[src/rtl/dht_read_scheduler_if.sv]
// rtl/dht_read_scheduler_if.sv - request/response handshake bundle between decoder, scheduler and formatter
interface dht_read_scheduler_if;
  logic        req_valid;
  logic [2:0]  req_cmd;
  logic        req_ready;
  logic        rsp_valid;
  logic [2:0]  rsp_cmd;
  logic [39:0] rsp_data;
  logic        rsp_error;
  logic        rsp_timeout;
  logic        rsp_ready;

  // Requester side: issues commands and consumes responses
  modport master (
    output req_valid, req_cmd, rsp_ready,
    input  req_ready, rsp_valid, rsp_cmd, rsp_data, rsp_error, rsp_timeout
  );

  // Scheduler side
  modport slave (
    input  req_valid, req_cmd, rsp_ready,
    output req_ready, rsp_valid, rsp_cmd, rsp_data, rsp_error, rsp_timeout
  );
endinterface

[src/rtl/dht_read_scheduler.sv]
// rtl/dht_read_scheduler.sv - sequences DHT11 reads with inter-read gap, timeout and continuous refresh
module dht_read_scheduler #(
  parameter int MIN_GAP     = 50_000_000,
  parameter int TIMEOUT     = 2_500_000,
  parameter int CONT_PERIOD = 100_000_000
) (
  input  logic                   clk,
  input  logic                   rst_n,
  dht_read_scheduler_if.slave    bus,
  output logic                   dht_start,
  input  logic                   dht_done,
  input  logic                   dht_error,
  input  logic [39:0]            dht_data,
  output logic                   cont_active
);

  localparam int GW = (MIN_GAP > 2) ? $clog2(MIN_GAP) : 1;
  localparam int TW = (TIMEOUT > 2) ? $clog2(TIMEOUT) : 1;
  localparam int PW = (CONT_PERIOD > 2) ? $clog2(CONT_PERIOD) : 1;

  localparam logic [GW-1:0] GAP_LAST = GW'(MIN_GAP - 1);
  localparam logic [GW-1:0] GAP_ONE  = GW'(1);
  localparam logic [TW-1:0] TMO_LAST = TW'(TIMEOUT - 1);
  localparam logic [TW-1:0] TMO_ONE  = TW'(1);
  localparam logic [PW-1:0] PER_LAST = PW'(CONT_PERIOD - 1);
  localparam logic [PW-1:0] PER_ONE  = PW'(1);

  typedef enum logic [2:0] {
    S_IDLE,
    S_GAP_WAIT,
    S_START,
    S_WAIT_DONE,
    S_RESPOND
  } state_t;

  state_t state, state_n;

  logic [GW-1:0] since_start;   // cycles elapsed since the last dht_start, saturating
  logic          gap_first;     // no read issued since reset, so no gap to honour
  logic [TW-1:0] tmo_cnt;       // cycles since dht_start of the read in flight
  logic [PW-1:0] per_cnt;
  logic          cont_pending;
  logic [2:0]    cont_cmd;
  logic [2:0]    cur_cmd;
  logic [2:0]    rsp_cmd_q;
  logic [39:0]   rsp_data_q;
  logic          rsp_error_q;
  logic          rsp_timeout_q;

  logic accept;
  logic take_pending;
  logic req_is_cont;
  logic gap_ok;

  assign accept       = (state == S_IDLE) && bus.req_valid;
  assign take_pending = (state == S_IDLE) && !bus.req_valid && cont_pending;
  assign req_is_cont  = (bus.req_cmd[2:1] == 2'b11);
  // START follows GAP_WAIT by one cycle, so release one cycle before the gap expires
  assign gap_ok       = gap_first || (since_start == GAP_LAST);

  // State register
  always_ff @(posedge clk) begin
    if (!rst_n) state <= S_IDLE;
    else        state <= state_n;
  end

  // Next-state decode
  always_comb begin
    state_n = state;
    case (state)
      S_IDLE:      if (accept || take_pending) state_n = S_GAP_WAIT;
      S_GAP_WAIT:  if (gap_ok) state_n = S_START;
      S_START:     state_n = S_WAIT_DONE;
      S_WAIT_DONE: if (dht_done || (tmo_cnt == TMO_LAST)) state_n = S_RESPOND;
      S_RESPOND:   if (bus.rsp_ready) state_n = S_IDLE;
      default:     state_n = S_IDLE;
    endcase
  end

  // Outputs; handshake strobes are masked while reset is held so nothing leaks out
  always_comb begin
    bus.req_ready   = rst_n && (state == S_IDLE);
    dht_start       = rst_n && (state == S_START);
    bus.rsp_valid   = rst_n && (state == S_RESPOND);
    bus.rsp_cmd     = rsp_cmd_q;
    bus.rsp_data    = rsp_data_q;
    bus.rsp_error   = rsp_error_q;
    bus.rsp_timeout = rsp_timeout_q;
  end

  // Gap/timeout/period counters, continuous-mode bookkeeping and response capture
  always_ff @(posedge clk) begin
    if (!rst_n) begin
      since_start   <= '0;
      gap_first     <= 1'b1;
      tmo_cnt       <= '0;
      per_cnt       <= '0;
      cont_active   <= 1'b0;
      cont_pending  <= 1'b0;
      cont_cmd      <= '0;
      cur_cmd       <= '0;
      rsp_cmd_q     <= '0;
      rsp_data_q    <= '0;
      rsp_error_q   <= 1'b0;
      rsp_timeout_q <= 1'b0;
    end else begin
      if (state == S_START) begin
        since_start <= GAP_ONE;
        gap_first   <= 1'b0;
      end else if (since_start != GAP_LAST) begin
        since_start <= since_start + GAP_ONE;
      end

      if ((state == S_START) || (state == S_WAIT_DONE)) tmo_cnt <= tmo_cnt + TMO_ONE;
      else                                               tmo_cnt <= '0;

      // Consume an old tick first so a tick landing this cycle is not lost
      if (take_pending) begin
        cur_cmd      <= cont_cmd;
        cont_pending <= 1'b0;
      end

      if (accept && req_is_cont) begin
        per_cnt <= '0;
      end else if (cont_active) begin
        if (per_cnt == PER_LAST) begin
          per_cnt      <= '0;
          cont_pending <= 1'b1;
        end else begin
          per_cnt <= per_cnt + PER_ONE;
        end
      end

      // External request wins over a pending tick; a non-continuous one ends the mode
      if (accept) begin
        cur_cmd <= bus.req_cmd;
        if (req_is_cont) begin
          cont_active <= 1'b1;
          cont_cmd    <= bus.req_cmd;
        end else begin
          cont_active  <= 1'b0;
          cont_pending <= 1'b0;
        end
      end

      if (state == S_WAIT_DONE) begin
        if (dht_done) begin
          rsp_cmd_q     <= cur_cmd;
          rsp_data_q    <= dht_data;
          rsp_error_q   <= dht_error;
          rsp_timeout_q <= 1'b0;
        end else if (tmo_cnt == TMO_LAST) begin
          rsp_cmd_q     <= cur_cmd;
          rsp_data_q    <= '0;
          rsp_error_q   <= 1'b1;
          rsp_timeout_q <= 1'b1;
        end
      end
    end
  end

endmodule

[src/flat_wrapper.sv]
// flat-port wrapper written by rule: the top's interface ports become plain ports
module dht_read_scheduler_flat 
#(
  parameter int MIN_GAP     = 50_000_000,
  parameter int TIMEOUT     = 2_500_000,
  parameter int CONT_PERIOD = 100_000_000
)
  (clk, rst_n, dht_start, dht_done, dht_error, dht_data, cont_active, bus_req_valid, bus_req_cmd, bus_rsp_ready, bus_req_ready, bus_rsp_valid, bus_rsp_cmd, bus_rsp_data, bus_rsp_error, bus_rsp_timeout);
  dht_read_scheduler_if bus_i ();
  input  logic clk;
  input  logic rst_n;
  output logic dht_start;
  input  logic dht_done;
  input  logic dht_error;
  input  logic [39:0] dht_data;
  output logic cont_active;
  input wire logic [$bits(bus_i.req_valid)-1:0] bus_req_valid;
  input wire logic [$bits(bus_i.req_cmd)-1:0] bus_req_cmd;
  input wire logic [$bits(bus_i.rsp_ready)-1:0] bus_rsp_ready;
  output wire logic [$bits(bus_i.req_ready)-1:0] bus_req_ready;
  output wire logic [$bits(bus_i.rsp_valid)-1:0] bus_rsp_valid;
  output wire logic [$bits(bus_i.rsp_cmd)-1:0] bus_rsp_cmd;
  output wire logic [$bits(bus_i.rsp_data)-1:0] bus_rsp_data;
  output wire logic [$bits(bus_i.rsp_error)-1:0] bus_rsp_error;
  output wire logic [$bits(bus_i.rsp_timeout)-1:0] bus_rsp_timeout;
  assign bus_i.req_valid = bus_req_valid;
  assign bus_i.req_cmd = bus_req_cmd;
  assign bus_i.rsp_ready = bus_rsp_ready;
  assign bus_req_ready = bus_i.req_ready;
  assign bus_rsp_valid = bus_i.rsp_valid;
  assign bus_rsp_cmd = bus_i.rsp_cmd;
  assign bus_rsp_data = bus_i.rsp_data;
  assign bus_rsp_error = bus_i.rsp_error;
  assign bus_rsp_timeout = bus_i.rsp_timeout;
  dht_read_scheduler #(.MIN_GAP(MIN_GAP), .TIMEOUT(TIMEOUT), .CONT_PERIOD(CONT_PERIOD)) u_core (.clk(clk), .rst_n(rst_n), .bus(bus_i), .dht_start(dht_start), .dht_done(dht_done), .dht_error(dht_error), .dht_data(dht_data), .cont_active(cont_active));
endmodule
[config.mk]
export PLATFORM = ihp-sg13g2
export DESIGN_NAME = dht_read_scheduler_flat
export DESIGN_NICKNAME = d
export VERILOG_FILES = /design/src/rtl/dht_read_scheduler_if.sv /design/src/rtl/dht_read_scheduler.sv /design/src/flat_wrapper.sv
export SDC_FILE = /design/constraint.sdc
export NUM_CORES = 1
export LEC_CHECK = 0
export BUFFER_PORTS_ARGS = -buffer_cell sg13g2_buf_4
export CORE_UTILIZATION = 52
export DETAILED_ROUTE_END_ITERATION = 16
export HOLD_SLACK_MARGIN = 0.03
export PLACE_DENSITY = 0.83
export SETUP_SLACK_MARGIN = 0.4
export SKIP_LAST_GASP = 1
export SYNTH_ARGS = -nofsm -noshare
export SYNTH_HDL_FRONTEND = slang
export SYNTH_SLANG_ARGS = --single-unit
[constraint.sdc]
create_clock -name clk -period 1.3 [get_ports clk]
set_input_delay 0.39 -clock clk [delete_from_list [all_inputs] [get_ports clk]]
set_output_delay 0.39 -clock clk [all_outputs]
set_load 0.05 [all_outputs]
==> summary.txt, run 1 <==
Result of the run: complete, but fails checks
Failing checks: fanout limit, setup timing
Overflow after GRT: 0
Primary FF master, synth: dfrbpq_1
Count of mapped cells out of synthesis: 635
CP endpoint kind: flip-flop
Internal: 10.5 mW
Width of the die: 184 µm
Post-place setup slack: -59.5 ps
Clock Power Share: 40.3%
Xor/xnor share of the synthesized area: 7.83%
Number of I/O pins: 98
Setup crit start kind: flip-flop
Die height: 184 µm
H-tree levels: 5
Main combinational cell family by area after synthesis: simple AND/OR/NAND/NOR gates
Min-Delay Path Depth: 3
Critical path class: reg2reg
Routed Antenna Nets: 0
Synth Cell Area: 11,500 µm²
# nets final: 1,173
Worst hold start: bus_req_cmd[0]
Worst-path fanout max: 5
# port buffers: 97
Top cells by area, synth: dfrbpq_1 (56%), nor2_1 (6.3%), xor2_1 (5.6%)
Complex-gate fraction of the synthesized area: 7.86%
Global Route Usage Sum: 12.9%
Skew-Pair Late Insertion Delay: 380 ps
Simple-Gate Fraction of Synth Area: 24.1%
CP bufs+invs: 10
Tapcell count: 0
Sequential share of power: 44.5%
Clk slew on worst S/H paths: 30 ps
Antenna violations before repair: 0
Worst vdd rail ir drop: 23,900 µV
Layout cell share with drive strength beyond 1: 33.5%
Net Sw Frac: 21.5%
Drt via density: 6.51
Yosys cell types: 33
Hold crit path type: in2reg
Setup Viol. Count Final: 78
Period utilisation layout: 119%
Gpl congestion: 0.490
R2r endpoint: u_core.cont_pending
R2R cell count: 14
Core Region: 21,300 µm²
CP delay by family, top: buffers and inverters
Hold Crit Endpoint: u_core.cont_cmd[0]
Most common cell in the netlist: dfrbpq_1
Clk_skew: 12.2 ps
Worst-path cell chain: buf_8 > nand2b_1 > buf_1 > buf_1 > buf_1 > buf_2 > buf_1 > buf_1 > buf_1 > buf_2 > buf_8 > o21ai_1 > o21ai_1 > and2_1
Sequential share of the synthesized area: 56.3%
Worst-Margin Slew: 283 ps
Final Util: 87.5%
Synth Warn #: 1
CP peak stage delay: 200 ps
Sw Pwr: 2.88 mW
Num CTS Buffers: 49
Post-synthesis mux area share: 0%
Maxcap violations: 0
Area leader, netlist: dfrbpq_1
Setup WS post-layout: -245 ps
Launching point of the worst reg2reg path: u_core.state[2]
Layout area overhead: 62.2%
1st-iter DRT viols: 891
Fmax: 0.647 GHz
Syn Area/Cell: 18.1 µm²
Worst Path Required: 1560 ps
Total negative slack: -9650 ps
Logic pwr share: 15.3%
DR vias: 7,351
Hpwl dp: 16.6 mm
Clk buf depth: 3
Die footprint: 33,700 µm²
Root Buffer: buf_8
Arr. time, crit path: 1800 ps
Post-route DRC: 0
Largest net degree at the start of global routing: 17
Leak: 395 nW
Max-fanout violation count: 1
Internal reg-to-reg setup slack: -250 ps
Initial core utilization: 53.9%
First-pass GRT wire length: 48.4 mm
CP max stage cell: dfrbpq_2
Pwr dens: 717 nW/µm²
CTS Sinks: 132
Rows: 38
Top cell by count, worst path: buf_1
Top-area cell type share of the netlist area: 56.3%
Final-report hold violation count: 0
Crit path time final: 1550 ps
Max-slew headroom: 88.7%
RSZ-0062 raised after global routing: yes
Vias in the first global route: 6,472
Max Slew Vio Count: 0
TritonCTS clock tree: built
DRT Pass-1 Iters: 5
Number of antenna diodes: 0
Post-synthesis register bit count: 132
Final WL: 39.9 mm
WL/cell: 35.3 µm
Commonest cells in the synthesized netlist: dfrbpq_1 (132), nor2_1 (99), and2_1 (54)
==> cells by family after synthesis <==
kind of cell | after synthesis
buf+inv | 54
other cells | 1
xor+xnor | 62
flops | 132
compound gates | 82
simple gates | 304
==> cell usage in the layout (no fill, tap or decap), types with 6 or more instances in the layout <==
cell	count
dfrbpq_2	70
buf_1	173
a21oi_2	8
nand2_1	16
buf_4	52
nand2_2	16
and2_1	54
nand4_1	33
and4_1	7
buf_16	24
inv_1	24
nand3b_1	6
nor4_2	6
a21oi_1	9
nand2b_1	10
dfrbpq_1	62
nand3_1	23
buf_2	29
o21ai_1	20
tiehi	132
nor2_2	42
nor3_2	8
buf_8	114
xor2_1	44
xnor2_1	18
nor2_1	58
a21o_1	41
==> worst max path at each step <==
stage / start / to / slack, ps / depth (start not counted)
finish: u_core.state[2] / u_core.cont_pending / -250 / 14
global route: u_core.state[1] / u_core.cont_pending / -270 / 14
CTS: u_core.state[1] / bus_req_ready / -80 / 4
detailed placement: dht_done / u_core.bus.rsp_data[6] / -60 / 8
global placement: rst_n / dht_start / 20 / 5
floorplan: u_core.tmo_cnt[3] / u_core.bus.rsp_data[0] / 30 / 7
==> metal layers <==
| layer | routed length, µm | share of wire, % | vias up | GRT usage (%) |
|---|---|---|---|---|
| Metal1 | - | - | 3106 | - |
| Metal2 | 20400 | 51 | 3535 | 37.4 |
| Metal3 | 13100 | 33 | 694 | 14.8 |
| Metal4 | 6380 | 16 | 16 | 2.27 |
| Metal5 | 47 | 0.12 | - | 0 |
==> repair_timing <==
item                       in CTS  in global routing
setup endpoints to repair     180                180
hold buffers                    0                  0
gates resized for setup       211                 43
setup buffers                 117                 48
cloned                          0                  0
pin swaps                     100                 44
==> state kept, by name, summed over array words and instances, names as in the netlist <==
signal / flops
u_core.bus.rsp_data: 40
u_core.per_cnt: 27
u_core.since_start: 26
u_core.tmo_cnt: 22
u_core.bus.rsp_cmd: 3
u_core.cont_cmd: 3
u_core.cur_cmd: 3
u_core.state: 3
u_core.bus.rsp_error: 1
u_core.bus.rsp_timeout: 1
u_core.cont_active: 1
u_core.cont_pending: 1
u_core.gap_first: 1
==> layout make-up <==
class                   count  area [µm²]
flip-flops and latches    132        6590
multi-input cells         448        4900
repair buffers            340        4530
fillers                   521        2660
clock buffers              52        1530
tie cells                 132         958
inverters                  21         116
clock inverters             4        21.8
==> worst reg2reg max path: stages (launching register included) <==
cell	delay (ps)
dfrbpq_2	200
buf_8	90
nand2b_1	130
buf_1	100
buf_1	70
buf_1	70
buf_2	80
buf_1	80
buf_1	70
buf_1	70
buf_2	90
buf_8	80
o21ai_1	140
o21ai_1	80
and2_1	80
==> stage by stage <==
step / std cells / total power [mW] / hold slack [ps] / area [µm²]
after global routing: 1129 / 13.6 / 197 / 18600
final: 1129 / 13.4 / 215 / 18600
after CTS: 1081 / 12.8 / 191 / 18000
after global placement: 908 / 6.91 / 273 / 14300
after floorplan: 766 / 6.60 / 259 / 12800
after detailed placement: 908 / 6.94 / 276 / 14300
==> power by group through the flow <==
stage | sequential [mW] | clock [mW] | combinational, mW
after global routing | 5.95 | 5.57 | 2.12
after floorplan | 6.03 | 0 | 0.572
after CTS | 5.91 | 5.21 | 1.64
after detailed placement | 5.93 | 0 | 1.01
after global placement | 5.92 | 0 | 0.987
final | 5.94 | 5.39 | 2.04
(Power assumes the default switching activity.)
==> run 2: changes to the inputs <==
- REMOVE_ABC_BUFFERS: not set -> 1
==> run 2 against run 1 <==
Effect of this change:
- the run still ends with fanout limit, setup timing unresolved
- die area did not move
- first-iteration DRC count fell by 9.3%
- combinational power fell by 7%
- clock skew fell by 5.0 ps
- wire length fell by 1.5%
- sequential share of layout area rose by 1.1 points
- worst setup slack improved by 5.0 ps
- cell count fell by 3.5%
- power fell by 1.5%
==> summary.txt, run 2 (synthesis gave the netlist of run 1 again) <==
Final WL: 39.3 mm (was 39.9 mm)
Sw Pwr: 2.77 mW (was 2.88 mW)
Total negative slack: -9830 ps (was -9650 ps)
Hold buffers post-CTS: 0 (unchanged)
Core Region: 21,300 µm² (unchanged)
Vias in the first global route: 6,264 (was 6,472)
CP bufs+invs: 2 (was 10)
Clk slew on worst S/H paths: 30 ps (about the same)
Max reg flops: 40 (unchanged)
Post-place setup slack: -53.2 ps (was -59.5 ps)
Worst-Margin Slew: 295 ps (was 283 ps)
Setup crit start kind: flip-flop (unchanged)
Worst-path cell chain: nor2_1 > nand4_1 > nor4_2 > nor2_2 > buf_8 > buf_16 > a21o_1 (was buf_8 > nand2b_1 > buf_1 > buf_1 > buf_1 > buf_2 > buf_1 > buf_1 > buf_1 > buf_2 > buf_8 > o21ai_1 > o21ai_1 > and2_1)
Pwr dens: 729 nW/µm² (was 717 nW/µm²)
Tapcell count: 0 (unchanged)
Layout cell share with drive strength beyond 1: 30.3% (was 33.5%)
Initial core utilization: 53.9% (unchanged)
Placed instance area: 14,200 µm² (was 14,300 µm²)
Global Route Usage Sum: 12.2% (was 12.9%)
Placed instance count: 911 (was 908)
Gpl congestion: 0.597 (was 0.490)
Failing checks: fanout limit, setup timing (unchanged)
CTS Sinks: 132 (unchanged)
Largest net degree at the start of global routing: 17 (unchanged)
Design area: 18,100 µm² (was 18,600 µm²)
WL/cell: 36.1 µm (was 35.3 µm)
Worst-path fanout max: 7 (was 5)
Setup WS post-layout: -240 ps (was -245 ps)
Maxcap violations: 0 (unchanged)
Final-report hold violation count: 0 (unchanged)
Max-fanout violation count: 1 (unchanged)
Clk buf depth: 3 (unchanged)
Width of the die: 184 µm (unchanged)
CP delay by family, top: simple AND/OR/NAND/NOR gates (was buffers and inverters)
Layout area overhead: 57.2% (was 62.2%)
First-pass GRT wire length: 45.8 mm (was 48.4 mm)
CP endpoint kind: flip-flop (unchanged)
Critical path class: reg2reg (unchanged)
Die height: 184 µm (unchanged)
Routed Antenna Nets: 0 (unchanged)
Net Sw Frac: 21.1% (was 21.5%)
Number of I/O pins: 98 (unchanged)
Clock Power Share: 40.4% (was 40.3%)
Hold crit path type: in2reg (unchanged)
Setup Viol. Count Final: 73 (was 78)
Max Slew Vio Count: 0 (unchanged)
Antenna violations before repair: 0 (unchanged)
RSZ-0062 raised after global routing: yes (unchanged)
Number of antenna diodes: 0 (unchanged)
Clk_skew: 7.18 ps (was 12.2 ps)
Drt via density: 6.68 (was 6.51)
Pwr Total: 13.2 mW (was 13.4 mW)
1st-iter DRT viols: 808 (was 891)
CP max stage cell: nor4_2 (was dfrbpq_2)
Rows: 38 (unchanged)
Leak: 423 nW (was 395 nW)
H-tree levels: 5 (unchanged)
Result of the run: complete, but fails checks (unchanged)
Die footprint: 33,700 µm² (unchanged)
Internal: 10.4 mW (was 10.5 mW)
Crit path time final: 1540 ps (was 1550 ps)
Overflow after GRT: 0 (unchanged)
Final Util: 84.8% (was 87.5%)
Hpwl dp: 16.4 mm (was 16.6 mm)
Max-slew headroom: 88.2% (was 88.7%)
Fmax: 0.649 GHz (was 0.647 GHz)
Most common cell after layout, fill and taps aside: buf_1 (unchanged)
# nets final: 1,136 (was 1,173)
Num CTS Buffers: 49 (unchanged)
DR vias: 7,278 (was 7,351)
Post-route DRC: 0 (unchanged)
Worst Path Required: 1530 ps (was 1560 ps)
FILL cells: 538 (was 521)
Sequential share of power: 45.2% (was 44.5%)
Fin Hold WS: 255 ps (was 215 ps)
DRT Pass-1 Iters: 5 (unchanged)
Worst vdd rail ir drop: 7090 µV (was 23,900 µV)
Skew-Pair Late Insertion Delay: 370 ps (was 380 ps)
Logic pwr share: 14.5% (was 15.3%)
Most frequent cells in the layout: buf_1 (148), tiehi (132), buf_8 (103) (was buf_1 (173), tiehi (132), buf_8 (114))
CP peak stage delay: 270 ps (was 200 ps)
TritonCTS clock tree: built (unchanged)
Root Buffer: buf_8 (unchanged)
Arr. time, crit path: 1770 ps (was 1800 ps)
# port buffers: 97 (unchanged)
Internal reg-to-reg setup slack: -240 ps (was -250 ps)
Non-filler cells, final: 1,089 (was 1,129)
Period utilisation layout: 118% (was 119%)
[run 2: cell type report]
cell class,count,area [µm²],area share [%]
sequential,132,6580,36.5
inverter,21,114,0.633
multi-input combinational,448,4810,26.6
tie,132,958,5.30
timing repair buffer,303,4070,22.5
clock inverter,4,21.8,0.121
clock buffer,49,1500,8.33
[run 2: power groups by stage]
| stage | clock (mW) | combinational (mW) | sequential [mW] |
|---|---|---|---|
| detailed placement | 0 | 0.984 | 5.91 |
| CTS | 5.14 | 1.39 | 5.91 |
| global route | 5.51 | 1.99 | 5.96 |
| global placement | 0 | 0.965 | 5.90 |
| floorplan | 0 | 0.390 | 6.04 |
| finish | 5.31 | 1.90 | 5.95 |
[run 2: per-layer routing]
metal   vias to the layer above  track usage, %  wire [µm]
Metal3                      726            15.4      13800
Metal2                     3491            33.8      19100
Metal4                       27            1.82       6280
Metal1                     3034               -          -
Metal5                        -               0        127
[run 2: final timing paths]
path | to | cells past startpoint | from
max | u_core.bus.rsp_data[11] | 7 | u_core.tmo_cnt[5]
min | u_core.bus.rsp_data[13] | 3 | dht_data[13]
max reg2reg | u_core.bus.rsp_data[11] | 7 | u_core.tmo_cnt[5]
min reg2reg | u_core.since_start[23] | 2 | u_core.since_start[23]
[run 2: worst register-to-register path: cells and delay by family (launching register included)]
kind                   cells  stage delay (ps)
AND/OR/NAND/NOR            4              800
buffers and inverters      2              230
flip-flops                 1              220
AO/OA/AOI/OAI              1              150
[run 2: repair_timing]
action | CTS | global route
setup endpoints to repair | 180 | 180
pin swaps | 96 | 40
setup buffers | 65 | 60
gates resized for setup | 195 | 51
==> run 3: changes to the inputs <==
--- a/config.mk
+++ b/config.mk
@@ -8,2 +8,3 @@
 export BUFFER_PORTS_ARGS = -buffer_cell sg13g2_buf_4
+export CORE_MARGIN = 25
 export CORE_UTILIZATION = 52
==> constraint.sdc (replaced) <==
create_clock -name clk -period 1.3 [get_ports clk]
set_input_delay 0.065 -clock clk [delete_from_list [all_inputs] [get_ports clk]]
set_output_delay 0.065 -clock clk [all_outputs]
set_load 0.05 [all_outputs]
==> run 3 against run 2 <==
Effect of this change:
- sequential power fell by 0.8%
- critical path type unchanged
- non-clock buffer count rose by 19
- highest routed layer unchanged
- worst hold slack got worse by 210 ps
- worst setup slack improved by 120 ps
- the run still ends with fanout limit, setup timing unresolved
- fmax rose by 8.6%
- largest power group unchanged
- clock skew rose by 1.2 ps
==> summary.txt, run 3 (synthesis gave the netlist of run 1 again) <==
Result of the run: complete, but fails checks (unchanged)
Failing checks: fanout limit, setup timing (unchanged)
Worst hold start: bus_req_cmd[2] (was dht_data[13])
Final-report hold violation count: 0 (unchanged)
Core Region: 21,200 µm² (was 21,300 µm²)
Die footprint: 39,500 µm² (was 33,700 µm²)
RSZ-0062 raised after global routing: yes (unchanged)
Most common cell after layout, fill and taps aside: tiehi (was buf_1)
Setup crit start kind: flip-flop (unchanged)
Drt via density: 6.42 (was 6.68)
Number of antenna diodes: 0 (unchanged)
Arr. time, crit path: 1650 ps (was 1770 ps)
Overflow after GRT: 0 (unchanged)
Clk slew on worst S/H paths: 30 ps (about the same)
H-tree levels: 5 (unchanged)
Max Slew Vio Count: 0 (unchanged)
Most frequent cells in the layout: tiehi (132), buf_1 (101), dfrbpq_1 (97) (was buf_1 (148), tiehi (132), buf_8 (103))
Period utilisation layout: 109% (was 118%)
1st-iter DRT viols: 742 (was 808)
Max-fanout violation count: 1 (unchanged)
Metal2 WL: 19.6 mm (was 19.1 mm)
TritonCTS clock tree: built (unchanged)
Placed instance count: 895 (was 911)
Gpl congestion: 0.594 (was 0.597)
Final Util: 86.0% (was 84.8%)
Largest net degree at the start of global routing: 17 (unchanged)
Worst Path Required: 1530 ps (about the same)
First-pass GRT wire length: 47.8 mm (was 45.8 mm)
Die height: 199 µm (was 184 µm)
Initial core utilization: 54.1% (was 53.9%)
Setup Viol. Count Final: 48 (was 73)
Internal: 10.2 mW (was 10.4 mW)
Metal3 wire length: 14.4 mm (was 13.8 mm)
Sw Pwr: 2.70 mW (was 2.77 mW)
Sequential share of power: 45.7% (was 45.2%)
# nets final: 1,155 (was 1,136)
WL Metal4: 4.90 mm (was 6.28 mm)
Fin Hold WS: 46.4 ps (was 255 ps)
Critical path class: reg2reg (unchanged)
Leak: 402 nW (was 423 nW)
Rows: 38 (unchanged)
WL/cell: 35.2 µm (was 36.1 µm)
CP endpoint kind: flip-flop (unchanged)
Tapcell count: 0 (unchanged)
Clk_skew: 8.34 ps (was 7.18 ps)
Pwr dens: 706 nW/µm² (was 729 nW/µm²)
Worst-path fanout max: 5 (was 7)
Layout cell share with drive strength beyond 1: 30.5% (was 30.3%)
Design area: 18,300 µm² (was 18,100 µm²)
Fmax: 0.705 GHz (was 0.649 GHz)
Placed instance area: 14,000 µm² (was 14,200 µm²)
Routed Antenna Nets: 0 (unchanged)
Layout area overhead: 58.9% (was 57.2%)
Logic pwr share: 13.2% (was 14.5%)
DRT Pass-1 Iters: 7 (was 5)
Worst setup path start: u_core.tmo_cnt[11] (was u_core.tmo_cnt[5])
Worst-Margin Slew: 244 ps (was 295 ps)
Setup WS post-layout: -118 ps (was -240 ps)
Root Buffer: buf_8 (unchanged)
Launching point of the worst reg2reg path: u_core.tmo_cnt[11] (was u_core.tmo_cnt[5])
Global Route Usage Sum: 10.9% (was 12.2%)
Crit path time final: 1420 ps (was 1540 ps)
Num CTS Buffers: 49 (unchanged)
Width of the die: 199 µm (was 184 µm)
Post-route DRC: 0 (unchanged)
Hold crit path type: in2reg (unchanged)
Net Sw Frac: 20.9% (was 21.1%)
Vias in the first global route: 6,400 (was 6,264)
Clk buf depth: 3 (unchanged)
Worst vdd rail ir drop: 22,300 µV (was 7090 µV)
Final WL: 39.0 mm (was 39.3 mm)
Hpwl dp: 17.2 mm (was 16.4 mm)
CTS Sinks: 132 (unchanged)
Maxcap violations: 0 (unchanged)
Max reg flops: 40 (unchanged)
Max-slew headroom: 90.3% (was 88.2%)
Post-place setup slack: -27.7 ps (was -53.2 ps)
Clock Power Share: 41.1% (was 40.4%)
Skew-Pair Late Insertion Delay: 370 ps (about the same)
Non-filler cells, final: 1,108 (was 1,089)
# port buffers: 97 (unchanged)
DR vias: 7,109 (was 7,278)
Number of I/O pins: 98 (unchanged)
Antenna violations before repair: 0 (unchanged)
==> run 3: cell types whose count changed in the layout (fill, tap and decap cells not counted), moves of 6 or more <==
cell           change
buf_16             -6
buf_4             +44
nand2_2            +9
dfrbpq_2          -29
buf_8             -28
dlygate4sd3_1     +46
buf_2             +10
nand2_1            -9
buf_1             -47
dfrbpq_1          +29
==> run 3: worst paths after layout <==
| path | to | slack, ps | cells after the start |
|---|---|---|---|
| max | u_core.tmo_cnt[21] | -120 | 8 |
| min | u_core.cur_cmd[2] | 50 | 5 |
| max reg2reg | u_core.tmo_cnt[21] | -120 | 8 |
| min reg2reg | u_core.bus.rsp_data[30] | 310 | 1 |
==> run 3: cell type report <==
class | instances | area (µm²)
clock buffers | 49 | 1500
clock inverters | 4 | 21.8
fillers | 554 | 2970
inverters | 21 | 114
multi-input cells | 448 | 4860
flip-flops and latches | 132 | 6530
tie cells | 132 | 958
repair buffers | 322 | 4280
==> run 3: power by group through the flow <==
stage	Combinational [mW]	Clock (mW)	Sequential [mW]
2_1_floorplan	0.390	0	6.04
3_3_place_gp	0.936	0	5.90
3_5_place_dp	0.974	0	5.91
4_1_cts	1.37	5.17	5.88
5_1_grt	1.79	5.47	5.91
6_report	1.70	5.30	5.90
==> run 3: per-layer routing <==
| layer | vias up | share of wire (%) | track usage, % |
|---|---|---|---|
| Metal4 | 13 | 13 | 0.890 |
| Metal1 | 3065 | - | - |
| Metal5 | - | 0.11 | 0 |
| Metal2 | 3474 | 50 | 29.8 |
| Metal3 | 557 | 37 | 14.5 |
==> run 3: stage by stage <==
step	setup TNS (ps)	total power, mW
2_1_floorplan	-19750	6.43
3_3_place_gp	0	6.83
3_5_place_dp	-47.2	6.89
4_1_cts	0	12.4
5_1_grt	-6790	13.2
6_report	-3200	12.9
==> run 3: worst max-delay path, stage by stage (launching register included) <==
cell	delay (ps)
dfrbpq_2	210
buf_8	80
nand4_1	180
buf_2	140
nor3_2	70
buf_2	140
nand4_1	170
xor2_1	160
nor2_1	120
==> run 3: what timing repair did <==
action / CTS / global route
pin swaps: 71 / 66
hold endpoints to repair: 52 / 0
hold buffers: 46 / 0
endpoints found under the setup margin: 135 / 135
setup buffers: 67 / 47
resized for setup: 138 / 81
gates cloned: 0 / 0
